===== src/rtl/seg7_pkg.sv =====
// Shared segment codes (active-high, SEG[6]=a .. SEG[0]=g) and the polarity helper
// used by the 7-segment display blocks.
package seg7_pkg;
  localparam logic [6:0] SEG_0   = 7'b1111110;
  localparam logic [6:0] SEG_1   = 7'b0110000;
  localparam logic [6:0] SEG_2   = 7'b1101101;
  localparam logic [6:0] SEG_3   = 7'b1111001;
  localparam logic [6:0] SEG_4   = 7'b0110011;
  localparam logic [6:0] SEG_5   = 7'b1011011;
  localparam logic [6:0] SEG_6   = 7'b1011111;
  localparam logic [6:0] SEG_7   = 7'b1110000;
  localparam logic [6:0] SEG_8   = 7'b1111111;
  localparam logic [6:0] SEG_9   = 7'b1111011;
  localparam logic [6:0] SEG_OFF = 7'b0000000;

  // Common-anode boards drive everything active-low.
  function automatic logic [6:0] apply_pol(input logic [6:0] seg, input bit ca);
    return ca ? ~seg : seg;
  endfunction
endpackage


===== src/rtl/seg7_decode.sv =====
// BCD digit to active-high a..g pattern; non-decimal codes render as blank.
module seg7_decode
  import seg7_pkg::*;
(
  input  logic [3:0] bcd,
  output logic [6:0] seg
);
  always_comb begin
    seg = SEG_OFF;
    case (bcd)
      4'd0:    seg = SEG_0;
      4'd1:    seg = SEG_1;
      4'd2:    seg = SEG_2;
      4'd3:    seg = SEG_3;
      4'd4:    seg = SEG_4;
      4'd5:    seg = SEG_5;
      4'd6:    seg = SEG_6;
      4'd7:    seg = SEG_7;
      4'd8:    seg = SEG_8;
      4'd9:    seg = SEG_9;
      default: seg = SEG_OFF;
    endcase
  end
endmodule


===== src/rtl/seg7_scan_driver.sv =====
// Time-multiplexed NDIG-digit 7-segment driver: double-buffered digits, programmable
// scan rate, leading-zero blanking, blink and selectable output polarity.
module seg7_scan_driver
  import seg7_pkg::*;
#(
  parameter int NDIG         = 2,
  parameter int SCAN_DIV     = 50000,
  parameter int BLINK_FRAMES = 64,
  parameter bit COMMON_ANODE = 1'b0
) (
  input  logic              CLK,
  input  logic              RST,
  input  logic [4*NDIG-1:0] D,
  input  logic              LD,
  input  logic              BLANK_LZ,
  input  logic              BLINK,
  output logic [6:0]        SEG,
  output logic [NDIG-1:0]   AN,
  output logic              FRAME
);
  localparam int PW = $clog2(SCAN_DIV);
  localparam int IW = (NDIG > 1) ? $clog2(NDIG) : 1;
  localparam int FW = $clog2(2 * BLINK_FRAMES);
  localparam logic [PW-1:0] P_LAST = PW'(SCAN_DIV - 1);
  localparam logic [IW-1:0] I_LAST = IW'(NDIG - 1);
  localparam logic [FW-1:0] F_LAST = FW'(2 * BLINK_FRAMES - 1);
  localparam logic [FW-1:0] F_HALF = FW'(BLINK_FRAMES);

  logic [PW-1:0]     pcnt;
  logic [IW-1:0]     idx;
  logic [FW-1:0]     fcnt;
  logic [4*NDIG-1:0] shadow, active;
  logic [3:0]        cur;
  logic [6:0]        pat;
  logic [NDIG-1:0]   an_sel;
  logic              zero_hi, blank_lz, blink_off, slot_end, frame_end;

  assign slot_end  = (pcnt == P_LAST);
  assign frame_end = slot_end && (idx == I_LAST);
  assign blink_off = BLINK && (fcnt >= F_HALF);

  // Walk from the most significant digit down so zero_hi means "this digit and all above are 0".
  always_comb begin
    cur      = 4'd0;
    blank_lz = 1'b0;
    an_sel   = '0;
    zero_hi  = 1'b1;
    for (int k = NDIG - 1; k >= 0; k--) begin
      zero_hi = zero_hi && (active[4*k +: 4] == 4'd0);
      if (IW'(k) == idx) begin
        cur       = active[4*k +: 4];
        blank_lz  = BLANK_LZ && (k != 0) && zero_hi;
        an_sel[k] = 1'b1;
      end
    end
  end

  seg7_decode u_dec (.bcd(cur), .seg(pat));

  always_ff @(posedge CLK or posedge RST) begin
    if (RST) begin
      pcnt   <= '0;
      idx    <= '0;
      fcnt   <= '0;
      shadow <= '0;
      active <= '0;
      SEG    <= apply_pol(SEG_OFF, COMMON_ANODE);
      AN     <= {NDIG{COMMON_ANODE}};
      FRAME  <= 1'b0;
    end else begin
      if (LD) shadow <= D;
      FRAME <= frame_end;
      // pcnt==0 is a dead cycle with no enable, hiding segment transitions between digits.
      AN    <= (((pcnt == '0) || blink_off) ? '0 : an_sel) ^ {NDIG{COMMON_ANODE}};
      SEG   <= apply_pol((blank_lz || blink_off) ? SEG_OFF : pat, COMMON_ANODE);
      if (slot_end) begin
        pcnt <= '0;
        if (idx == I_LAST) begin
          idx    <= '0;
          active <= shadow;
          fcnt   <= (fcnt == F_LAST) ? '0 : fcnt + 1'b1;
        end else begin
          idx <= idx + 1'b1;
        end
      end else begin
        pcnt <= pcnt + 1'b1;
      end
    end
  end
endmodule


===== config.mk =====
export PLATFORM = ihp-sg13g2
export DESIGN_NAME = seg7_scan_driver
export DESIGN_NICKNAME = d
export VERILOG_FILES = /design/src/rtl/seg7_pkg.sv /design/src/rtl/seg7_decode.sv /design/src/rtl/seg7_scan_driver.sv
export SDC_FILE = /design/constraint.sdc
export NUM_CORES = 1
export LEC_CHECK = 0
export ABC_CLOCK_PERIOD_IN_PS = 1400
export BUFFER_PORTS_ARGS = -buffer_cell sg13g2_buf_2
export CAP_MARGIN = 20
export CORE_MARGIN = 35
export CORE_UTILIZATION = 53
export CTS_BUF_LIST = sg13g2_buf_4 sg13g2_buf_8
export DETAILED_ROUTE_END_ITERATION = 10
export GPL_TIMING_DRIVEN = 0
export PLACE_DENSITY = 0.84
export SLEW_MARGIN = 20
export SYNTH_ARGS = -nofsm -noshare
export SYNTH_HDL_FRONTEND = slang
export SYNTH_SLANG_ARGS = --single-unit

===== constraint.sdc =====
create_clock -name CLK -period 1.4 [get_ports CLK]
set_clock_uncertainty 0.2 [all_clocks]
set_input_delay 0.28 -clock CLK [delete_from_list [all_inputs] [get_ports CLK]]
set_output_delay 0.28 -clock CLK [all_outputs]
set_load 0.02 [all_outputs]

==> results.sh, run 1 <==
export IMPL_fmax_ghz=0.744
export IMPL_drive_gt1_frac=0.248
export IMPL_ys_ff_latch=50
export IMPL_p_per_area_nw_per_um2=530
export IMPL_cts_tree="built"
export IMPL_rsz0062_at_grt="true"
export IMPL_critical_path_max_fanout=8
export IMPL_min_period_over_period=0.960
export IMPL_taps=0
export IMPL_wl_per_cell_um=24.1
export IMPL_timing_hold_ws_ps=38.8
export IMPL_detail_route_iter0_violations=114
export IMPL_period_minus_slack_ps=1340
export IMPL_rows=22
export IMPL_syn_num_nets=204
export IMPL_slew_violations=0
export IMPL_grt_pass1_wl_mm=9.19
export IMPL_cp_data_arrival_time_ps=1260
export IMPL_final_antenna_net_count=0
export IMPL_place_area_um2=4350
export IMPL_seq_area_frac_synth=0.600
export IMPL_wl_metal2_mm=3.15
export IMPL_vdd_drop_max_v=0.00319
export IMPL_min_path_type="primary input to flop"
export IMPL_path_class="flop to flop"
export IMPL_end_kind="flop"
export IMPL_grt_ovfl_total=0
export IMPL_crit_required_ps=1310
export IMPL_worst_pin_slew_ps=230
export IMPL_cts_buffers=9
export IMPL_antenna_found_initial=0
export IMPL_syn_cell_area_um2=4080
export IMPL_area_growth_pct=16.3
export IMPL_htree_num_levels=3
export IMPL_ios=23
export IMPL_dr_pass1_iters=4
export IMPL_die_h_um=158
export IMPL_cts_sinks=50
export IMPL_core_region_area_um2=7260
export IMPL_cts_path_max_buffers=2
export IMPL_initial_utilization=0.562
export IMPL_drv_fanout=0
export IMPL_viasPerCell=6.00
export IMPL_slew_limit_headroom=0.908
export IMPL_metal3_length_mm=2.80
export IMPL_num_antenna_cells=0
export IMPL_die_area_um2=24900
export IMPL_grt_use_total=0.0332
export IMPL_grt_pass1_vias=1476
export IMPL_path_clk_slew_ps=50
export IMPL_p_leak_nw=188
export IMPL_drt_wl_total_mm=6.02
export IMPL_status="finished, final reports clean"
export IMPL_syn_instance_count=191
export IMPL_dieWidth_um=158
export IMPL_port_buffers=21
export IMPL_dr_wl_metal4_um=73
export IMPL_num_vias=1500
export IMPL_n_fill_cell=341
export IMPL_cap_violations=0
export IMPL_routabilityCongestion=0.498
export IMPL_fin_nets=259
export IMPL_synth_cell_type_count=27
export IMPL_top_layer="Metal4"
export IMPL_hold_violations=0
export IMPL_grt_max_degree=9
export IMPL_setup_viol=0
export IMPL_syn_mean_instance_area_um2=21.4
export IMPL_ctsRootBufferMaster="buf_4"
export IMPL_hpwl_mm=4.39
export IMPL_start_kind="flop"
export IMPL_clk_latency_ps=230
export IMPL_stdcell_area_um2=4750
export IMPL_total_power_w=0.00251
export IMPL_drc=0
export IMPL_ys_warn_count=1
metrics by stage:
stage	setup slack, ps	util	std cells	TNS (ps)
after floorplan	83.2	-	191	0
after global placement	-2.34	0.588	212	-11.8
final	55.9	0.653	250	0
after global routing	-9.97	0.653	250	-33.2
after detailed placement	-271	0.598	222	-2770
after CTS	-12.3	0.636	243	-20.9
path summary, 6_finish.rpt:
| kind | from | to | slack (ps) | cells past startpoint |
|---|---|---|---|---|
| min in group asynchronous | RST | pcnt[3] | 260 | 3 |
| min | D[4] | shadow[4] | 40 | 2 |
| max in group asynchronous | RST | shadow[0] | 180 | 5 |
| min reg2reg | fcnt[6] | fcnt[6] | 90 | 1 |
| max | pcnt[2] | active[6] | 60 | 7 |
| max reg2reg | pcnt[2] | active[6] | 60 | 7 |
layout make-up:
type	count	area (um2)	area share
Timing Repair Buffer	44	437	0.0921
Buffer	7	90.7	0.0191
Multi-Input combinational cell	126	1540	0.325
Sequential cell	50	2470	0.519
Inverter	8	45.4	0.00956
Clock inverter	6	32.7	0.00688
Clock buffer	9	131	0.0275
metal layers:
layer	vias up	track usage
Metal1	810	-
Metal4	0	0
Metal3	13	0.0551
Metal5	-	0
Metal2	677	0.0802
state kept, by name (all words and copies together), names as in the netlist:
name	count
fcnt	7
AN	2
pcnt	16
FRAME	1
active	8
shadow	8
idx	1
SEG	7
cells by family after synthesis:
group           share of synthesized area
compound gates                     0.0222
mux                                0.0934
flops                               0.600
simple gates                        0.159
xor+xnor                           0.0925
buf+inv                            0.0329
power breakdown:
group / switching (W) / internal [W]
Combinational: 0.0000253 / 0.0000245
Clock: 0.000301 / 0.000250
Sequential: 0.00000726 / 0.00191
Total: 0.000334 / 0.00218
critical path, cell delays in order (launching register included):
cell and delay (ps):
dfrbpq_2 200, and4_2 190, nand4_1 100, buf_4 110, nor3_2 110, buf_8 100, buf_16 70, mux2_1 150
what timing repair did:
| action | 4_1_cts | 5_1_grt |
|---|---|---|
| setup endpoints to repair | 16 | 24 |
| pin swaps | 3 | 7 |
| hold buffers | 0 | 0 |
| setup buffers | 6 | 7 |
| resized for setup | 16 | 9 |
synth_stat cells:
cell / number / area, um2
nand4_1: 7 / 76.2
dfrbpq_1: 50 / 2450
nand2b_1: 1 / 9.07
nor2b_1: 3 / 27.2
xnor2_1: 16 / 232
and4_1: 1 / 14.5
buf_8: 1 / 23.6
nand2_1: 7 / 50.8
a21oi_1: 6 / 54.4
nor3_1: 9 / 81.6
buf_4: 3 / 43.5
and2_1: 3 / 27.2
and4_2: 1 / 16.3
and3_1: 1 / 12.7
nor2_2: 1 / 10.9
o21ai_1: 4 / 36.3
buf_2: 1 / 9.07
mux2_1: 21 / 381
or2_1: 1 / 9.07
xor2_1: 10 / 145
buf_1: 2 / 14.5
nand2_2: 1 / 10.9
nor4_1: 8 / 87.1
nand3_1: 8 / 72.6
nor2_1: 15 / 109
nor3_2: 2 / 32.7
inv_1: 8 / 43.5
cell usage in the layout (no fill, tap or decap), types with 4 or more instances in the layout:
| master | count |
|---|---|
| buf_2 | 24 |
| o21ai_1 | 4 |
| xor2_1 | 10 |
| a21oi_1 | 6 |
| nor3_2 | 4 |
| nand2_1 | 7 |
| dfrbpq_2 | 9 |
| nor3_1 | 7 |
| nand3_1 | 8 |
| nor2_1 | 15 |
| buf_4 | 15 |
| inv_1 | 13 |
| dfrbpq_1 | 41 |
| nor4_1 | 5 |
| xnor2_1 | 16 |
| nand4_1 | 7 |
| buf_1 | 18 |
| mux2_1 | 21 |
No activity file was read; power rests on OpenSTA's default activity.
==> run 2: changes to the inputs <==
--- a/config.mk
+++ b/config.mk
@@ -6,14 +6,15 @@
 export NUM_CORES = 1
 export LEC_CHECK = 0
 export ABC_CLOCK_PERIOD_IN_PS = 1400
-export BUFFER_PORTS_ARGS = -buffer_cell sg13g2_buf_2
 export CAP_MARGIN = 20
 export CORE_MARGIN = 35
-export CORE_UTILIZATION = 53
+export CORE_UTILIZATION = 56
 export CTS_BUF_LIST = sg13g2_buf_4 sg13g2_buf_8
 export DETAILED_ROUTE_END_ITERATION = 10
+export DONT_BUFFER_PORTS = 1
 export GPL_TIMING_DRIVEN = 0
 export PLACE_DENSITY = 0.84
+export SETUP_SLACK_MARGIN = 0.1
 export SLEW_MARGIN = 20
 export SYNTH_ARGS = -nofsm -noshare
 export SYNTH_HDL_FRONTEND = slang
==> run 2 against run 1 <==
Effect of this change: clock-buffer cell count unchanged; first-iteration DRC count up 98%; sequential power about the same; global-route usage up 0.46 points; core utilization up 11 points; via count up 18%; hold slack better by 40 ps; critical path type unchanged; critical endpoint is now fcnt[5].
==> results.sh, run 2 (synthesized netlist as in run 1, its figures left out) <==
export IMPL_critical_path_endpoint="fcnt[5]"
export IMPL_drv_fanout=0
export IMPL_p_leak_nw=146
export IMPL_final_common_cell="dfrbpq_1"
export IMPL_largest_reg_flops=16
export IMPL_pre_cts_slack_ps=-311
export IMPL_status="finished, final reports clean"
export IMPL_regMostFlops="pcnt"
export IMPL_p_per_area_nw_per_um2=493
export IMPL_die_area_um2=24100
export IMPL_detail_route_iter0_violations=226
export IMPL_p_switching_w=0.000361
export IMPL_wl_per_cell_um=31.2
export IMPL_path_clk_slew_ps=60
export IMPL_grtUsagemetal3=0.0598
export IMPL_port_buffers=0
export IMPL_initial_utilization=0.605
export IMPL_cts_sinks=50
export IMPL_use_metal2=0.0949
export IMPL_fmax_ghz=0.715
export IMPL_fin_nets=278
export IMPL_antenna_found_initial=0
export IMPL_power_frac_comb=0.022
export IMPL_period_minus_slack_ps=1400
export IMPL_cp_data_arrival_time_ps=1310
export IMPL_switching_share=0.142
export IMPL_dieWidth_um=155
export IMPL_timing_hold_ws_ps=79.0
export IMPL_viasPerCell=6.57
export IMPL_crit_required_ps=1320
export IMPL_internal_power_w=0.00219
export IMPL_fin_util=0.766
export IMPL_min_path_type="flop to flop"
export IMPL_critical_path_max_fanout=4
export IMPL_cap_violations=0
export IMPL_dr_pass1_iters=4
export IMPL_final_cell_mix="dfrbpq_1 (40), buf_1 (39), mux2_1 (20)"
export IMPL_reg2reg_depth=8
export IMPL_htree_num_levels=3
export IMPL_grt_pass1_vias=1593
export IMPL_hold_violations=0
export IMPL_r2r_start="pcnt[13]"
export IMPL_grt_pass1_wl_mm=10.3
export IMPL_drt_wl_total_mm=8.42
export IMPL_core_region_area_um2=6740
export IMPL_clockPowerShare=0.228
export IMPL_hpwl_mm=4.62
export IMPL_r2r_slack_ps=1
export IMPL_grt_ovfl_total=0
export IMPL_grt_use_total=0.0378
export IMPL_seq_area_um2=2470
export IMPL_start_kind="flop"
export IMPL_drc=0
export IMPL_multiInputGateArea_um2=1610
export IMPL_path_class="flop to flop"
export IMPL_ios=23
export IMPL_cts_buffers=9
export IMPL_routabilityCongestion=0.500
export IMPL_worst_pin_slew_ps=245
export IMPL_total_power_w=0.00255
export IMPL_rows=21
export IMPL_setup_viol=0
export IMPL_cts_path_max_buffers=2
export IMPL_stdcell_area_um2=5170
export IMPL_reg_largest_list="pcnt x16, active x8, shadow x8"
export IMPL_slew_violations=0
export IMPL_pwr_share_seq=0.751
export IMPL_rsz0062_at_grt="true"
export IMPL_grt_max_degree=9
export IMPL_min_period_over_period=0.999
export IMPL_r2r_end="fcnt[5]"
export IMPL_grt_busiest_layer="Metal2"
export IMPL_use_metal4=0
export IMPL_area_growth_pct=26.6
export IMPL_drive_gt1_frac=0.248
export IMPL_end_kind="flop"
export IMPL_cts_tree="built"
export IMPL_clk_latency_ps=240
export IMPL_slew_limit_headroom=0.902
export IMPL_num_vias=1775
export IMPL_taps=0
export IMPL_num_antenna_cells=0
export IMPL_die_h_um=155
export IMPL_startpoint="pcnt[13]"
export IMPL_place_area_um2=4160
export IMPL_fin_ws_ps=1.12
export IMPL_ctsRootBufferMaster="buf_4"
export IMPL_vdd_drop_max_v=0.00397
export IMPL_n_fill_cell=229
export IMPL_final_antenna_net_count=0
-- run 2: layer usage --
metal | routed length, um | up-vias
Metal1 | - | 857
Metal5 | 0 | -
Metal4 | 960 | 0
Metal3 | 3430 | 108
Metal2 | 4020 | 810
-- run 2: critical path, cell delays in order, from the launching register on --
cell and delay, ps:
dfrbpq_2 210, nor4_2 180, nand2_2 80, buf_2 100, buf_8 80, buf_8 70, buf_8 70, nor4_2 160
xor2_1 140
-- run 2: worst min path at each step --
stage            start       to  slack [ps]  cells past startpoint
6_report       fcnt[6]  fcnt[6]          80                      1
5_1_grt        fcnt[6]  fcnt[6]         100                      1
4_1_cts          BLINK    AN[1]          70                      3
3_3_place_gp   fcnt[3]  fcnt[3]          70                      1
3_5_place_dp   fcnt[6]  fcnt[6]          70                      1
2_1_floorplan  fcnt[3]  fcnt[3]          50                      1
-- run 2: layout make-up --
cell class | count | share of cell area
Buffer | 7 | 0.0242
Clock buffer | 9 | 0.0253
Clock inverter | 7 | 0.00738
Inverter | 8 | 0.00913
Multi-Input combinational cell | 126 | 0.312
Sequential cell | 50 | 0.478
Timing Repair Buffer | 63 | 0.144
-- run 2: power by group through the flow --
stage           logic, W  registers [W]  clock network (W)
4_1_cts        0.0000545        0.00191           0.000578
3_5_place_dp   0.0000411        0.00194                  0
6_report       0.0000553        0.00191           0.000580
3_3_place_gp   0.0000341        0.00194                  0
5_1_grt        0.0000590        0.00191           0.000635
2_1_floorplan  0.0000304        0.00193                  0
-- run 2: what timing repair did --
item                                    in CTS  in global routing
pin swaps                                   10                 19
gates resized for setup                     24                 37
gates cloned                                 0                  0
hold endpoints to repair                     8                  0
endpoints found under the setup margin      33                 30
hold buffers                                 8                  0
setup buffers                               26                 18
-- run 2: per-stage QoR --
stage | setup TNS, ps | cells
after CTS | 0 | 252
after global placement | -277 | 191
after floorplan | 0 | 191
after global routing | -348 | 270
after detailed placement | -2870 | 202
final | 0 | 270
==> run 3: changes to the inputs <==
--- a/config.mk
+++ b/config.mk
@@ -18,4 +18,5 @@
 export SLEW_MARGIN = 20
 export SYNTH_ARGS = -nofsm -noshare
 export SYNTH_HDL_FRONTEND = slang
+export SYNTH_HIERARCHICAL = 1
 export SYNTH_SLANG_ARGS = --single-unit
==> run 3 against run 2 <==
Effect of this change: clock-buffer cell count unchanged; via count rose by 4.6%; die area up 0.66%; highest routed layer is now Metal5; final cell count is 0.37% lower; the flow now finishes with violations (setup timing); critical path depth rose by 1.
==> results.sh, run 3 <==
export IMPL_ctsRootBufferMaster="buf_4"
export IMPL_drv_fanout=0
export IMPL_largest_reg_flops=16
export IMPL_n_fill_cell=218
export IMPL_htree_num_levels=3
export IMPL_die_h_um=156
export IMPL_vdd_drop_max_v=0.00485
export IMPL_cts_path_max_buffers=2
export IMPL_drc=0
export IMPL_initial_utilization=0.609
export IMPL_cap_violations=0
export IMPL_grt_pass1_wl_mm=11.5
export IMPL_fin_ws_ps=-91.8
export IMPL_switching_share=0.139
export IMPL_startpoint="idx"
export IMPL_rsz0062_at_grt="true"
export IMPL_ys_top_cells_by_count="dfrbpq_1 (50), mux2_1 (20), xnor2_1 (15), nor2_1 (13), nand2_1 (11)"
export IMPL_yosys_area_top_type="dfrbpq_1"
export IMPL_internal_power_w=0.00218
export IMPL_synth_most_common_cell="dfrbpq_1"
export IMPL_clockPowerShare=0.224
export IMPL_syn_cell_area_um2=4130
export IMPL_grt_use_total=0.0422
export IMPL_cts_buffers=9
export IMPL_syn_instance_count=195
export IMPL_setup_viol=4
export IMPL_seq_area_frac_synth=0.593
export IMPL_taps=0
export IMPL_multiInputGateArea_um2=1660
export IMPL_synth_cell_type_count=29
export IMPL_num_antenna_cells=0
export IMPL_port_buffers=0
export IMPL_critical_path_max_fanout=5
export IMPL_min_path_type="primary input to flop"
export IMPL_syn_num_nets=208
export IMPL_area_growth_pct=25.5
export IMPL_hpwl_mm=4.85
export IMPL_power_frac_comb=0.022
export IMPL_ys_warn_count=4
export IMPL_clk_latency_ps=230
export IMPL_ios=23
export IMPL_start_kind="flop"
export IMPL_violations="setup timing"
export IMPL_seq_area_um2=2460
export IMPL_grt_max_degree=9
export IMPL_crit_required_ps=1310
export IMPL_antenna_found_initial=0
export IMPL_final_antenna_net_count=0
export IMPL_muxShareOfSynthArea=0.0879
export IMPL_reg_largest_list="pcnt x16, active x8, shadow x8"
export IMPL_grt_pass1_vias=1706
export IMPL_r2r_start="idx"
export IMPL_pwr_share_seq=0.754
export IMPL_detail_route_iter0_violations=205
export IMPL_yosys_area_share_simple=0.179
export IMPL_routabilityCongestion=0.503
export IMPL_viasPerCell=6.90
export IMPL_path_class="flop to flop"
export IMPL_worst_pin_slew_ps=252
export IMPL_wl_per_cell_um=33.6
export IMPL_dieWidth_um=156
export IMPL_ys_ff_latch=50
export IMPL_p_switching_w=0.000353
export IMPL_drive_gt1_frac=0.223
export IMPL_cp_data_arrival_time_ps=1400
export IMPL_end_kind="flop"
export IMPL_cts_tree="built"
export IMPL_grt_ovfl_total=0
export IMPL_num_vias=1857
export IMPL_synth_comb_area_leader="simple AND/OR/NAND/NOR gates"
export IMPL_period_minus_slack_ps=1490
export IMPL_hold_start="BLINK"
export IMPL_regMostFlops="pcnt"
export IMPL_slew_violations=0
export IMPL_die_area_um2=24300
export IMPL_cts_sinks=50
export IMPL_min_period_over_period=1.07
export IMPL_path_clk_slew_ps=50
export IMPL_dr_pass1_iters=4
export IMPL_hold_violations=0
export IMPL_status="finished with violations"
export IMPL_final_common_cell="dfrbpq_1"
export IMPL_synth_top_cell_area_share=0.593
export IMPL_slew_limit_headroom=0.900
export IMPL_synth_compound_area_frac=0.0294
export IMPL_p_per_area_nw_per_um2=490
export IMPL_synthXorXnorAreaFrac=0.0808
export IMPL_fmax_ghz=0.670
export IMPL_core_region_area_um2=6780
export IMPL_place_area_um2=4230
export IMPL_synth_ff_type="dfrbpq_1"
export IMPL_rows=21
export IMPL_pre_cts_slack_ps=-153
export IMPL_fin_nets=278
export IMPL_stdcell_area_um2=5180
export IMPL_yosys_top_cells_area="dfrbpq_1 (59%), mux2_1 (8.8%), xnor2_1 (5.3%)"
export IMPL_p_leak_nw=150
export IMPL_drt_wl_total_mm=9.04
export IMPL_final_cell_mix="dfrbpq_1 (44), buf_1 (36), mux2_1 (19)"
export IMPL_syn_mean_instance_area_um2=21.2
-- run 3: kinds of logic (layout without fill, tap and decap cells) --
logic type	after synthesis	count (layout)
AO/OA/AOI/OAI	11	11
XOR/XNOR	23	23
buffers and inverters	15	89
multiplexers	20	20
flip-flops	50	50
AND/OR/NAND/NOR	76	76
-- run 3: power by group through the flow --
| stage | combinational (W) | clock (W) | sequential (W) |
|---|---|---|---|
| 6_report | 0.0000554 | 0.000570 | 0.00191 |
| 3_3_place_gp | 0.0000339 | 0 | 0.00194 |
| 2_1_floorplan | 0.0000307 | 0 | 0.00193 |
| 4_1_cts | 0.0000545 | 0.000562 | 0.00191 |
| 5_1_grt | 0.0000593 | 0.000620 | 0.00191 |
| 3_5_place_dp | 0.0000410 | 0 | 0.00194 |
-- run 3: what timing repair did --
action	CTS	global route
pin swaps	8	22
setup endpoints to repair	29	29
hold endpoints to repair	8	0
hold buffers	8	0
setup buffers	24	14
resized for setup	28	25
-- run 3: worst paths after layout --
check,slack [ps],depth (start not counted),to
min in group asynchronous,300,3,pcnt[12]
worst min-delay path,60,3,AN[0]
worst min register to register,100,1,fcnt[5]
worst max-delay path,-90,9,SEG[6]
max in group asynchronous,340,4,SEG[0]
worst max register to register,-90,9,SEG[6]
-- run 3: routing by layer --
layer | GRT usage | up-vias | routed length [um]
Metal5 | 0 | - | 15
Metal4 | 0.00421 | 5 | 1040
Metal3 | 0.0603 | 125 | 3550
Metal2 | 0.110 | 870 | 4440
Metal1 | - | 857 | -
-- run 3: area by class of cell --
cell class	count	area share
Sequential cell	50	0.475
Buffer	7	0.0207
Clock buffer	9	0.0252
Inverter	8	0.00980
Multi-Input combinational cell	130	0.320
Clock inverter	6	0.00630
Timing Repair Buffer	59	0.143
-- run 3: worst max-delay path, cell delays in order, from the launching register on --
cell and delay (ps):
dfrbpq_1 180, buf_2 80, buf_8 80, mux2_1 160, buf_8 100, or2_1 110, buf_1 110, nor2_1 60
a221oi_1 150, and2_1 150
-- run 3: per-stage QoR --
stage               utilization  TNS, ps  hold slack (ps)  power, W  cells
finish                    0.764     -243             60.2   0.00254    269
CTS                       0.722        0             44.5   0.00253    255
floorplan                     -        0             54.5   0.00196    195
global placement          0.609        0             66.6   0.00197    195
detailed placement        0.623    -1620             77.3   0.00198    208
global route              0.764     -470             54.7   0.00259    269
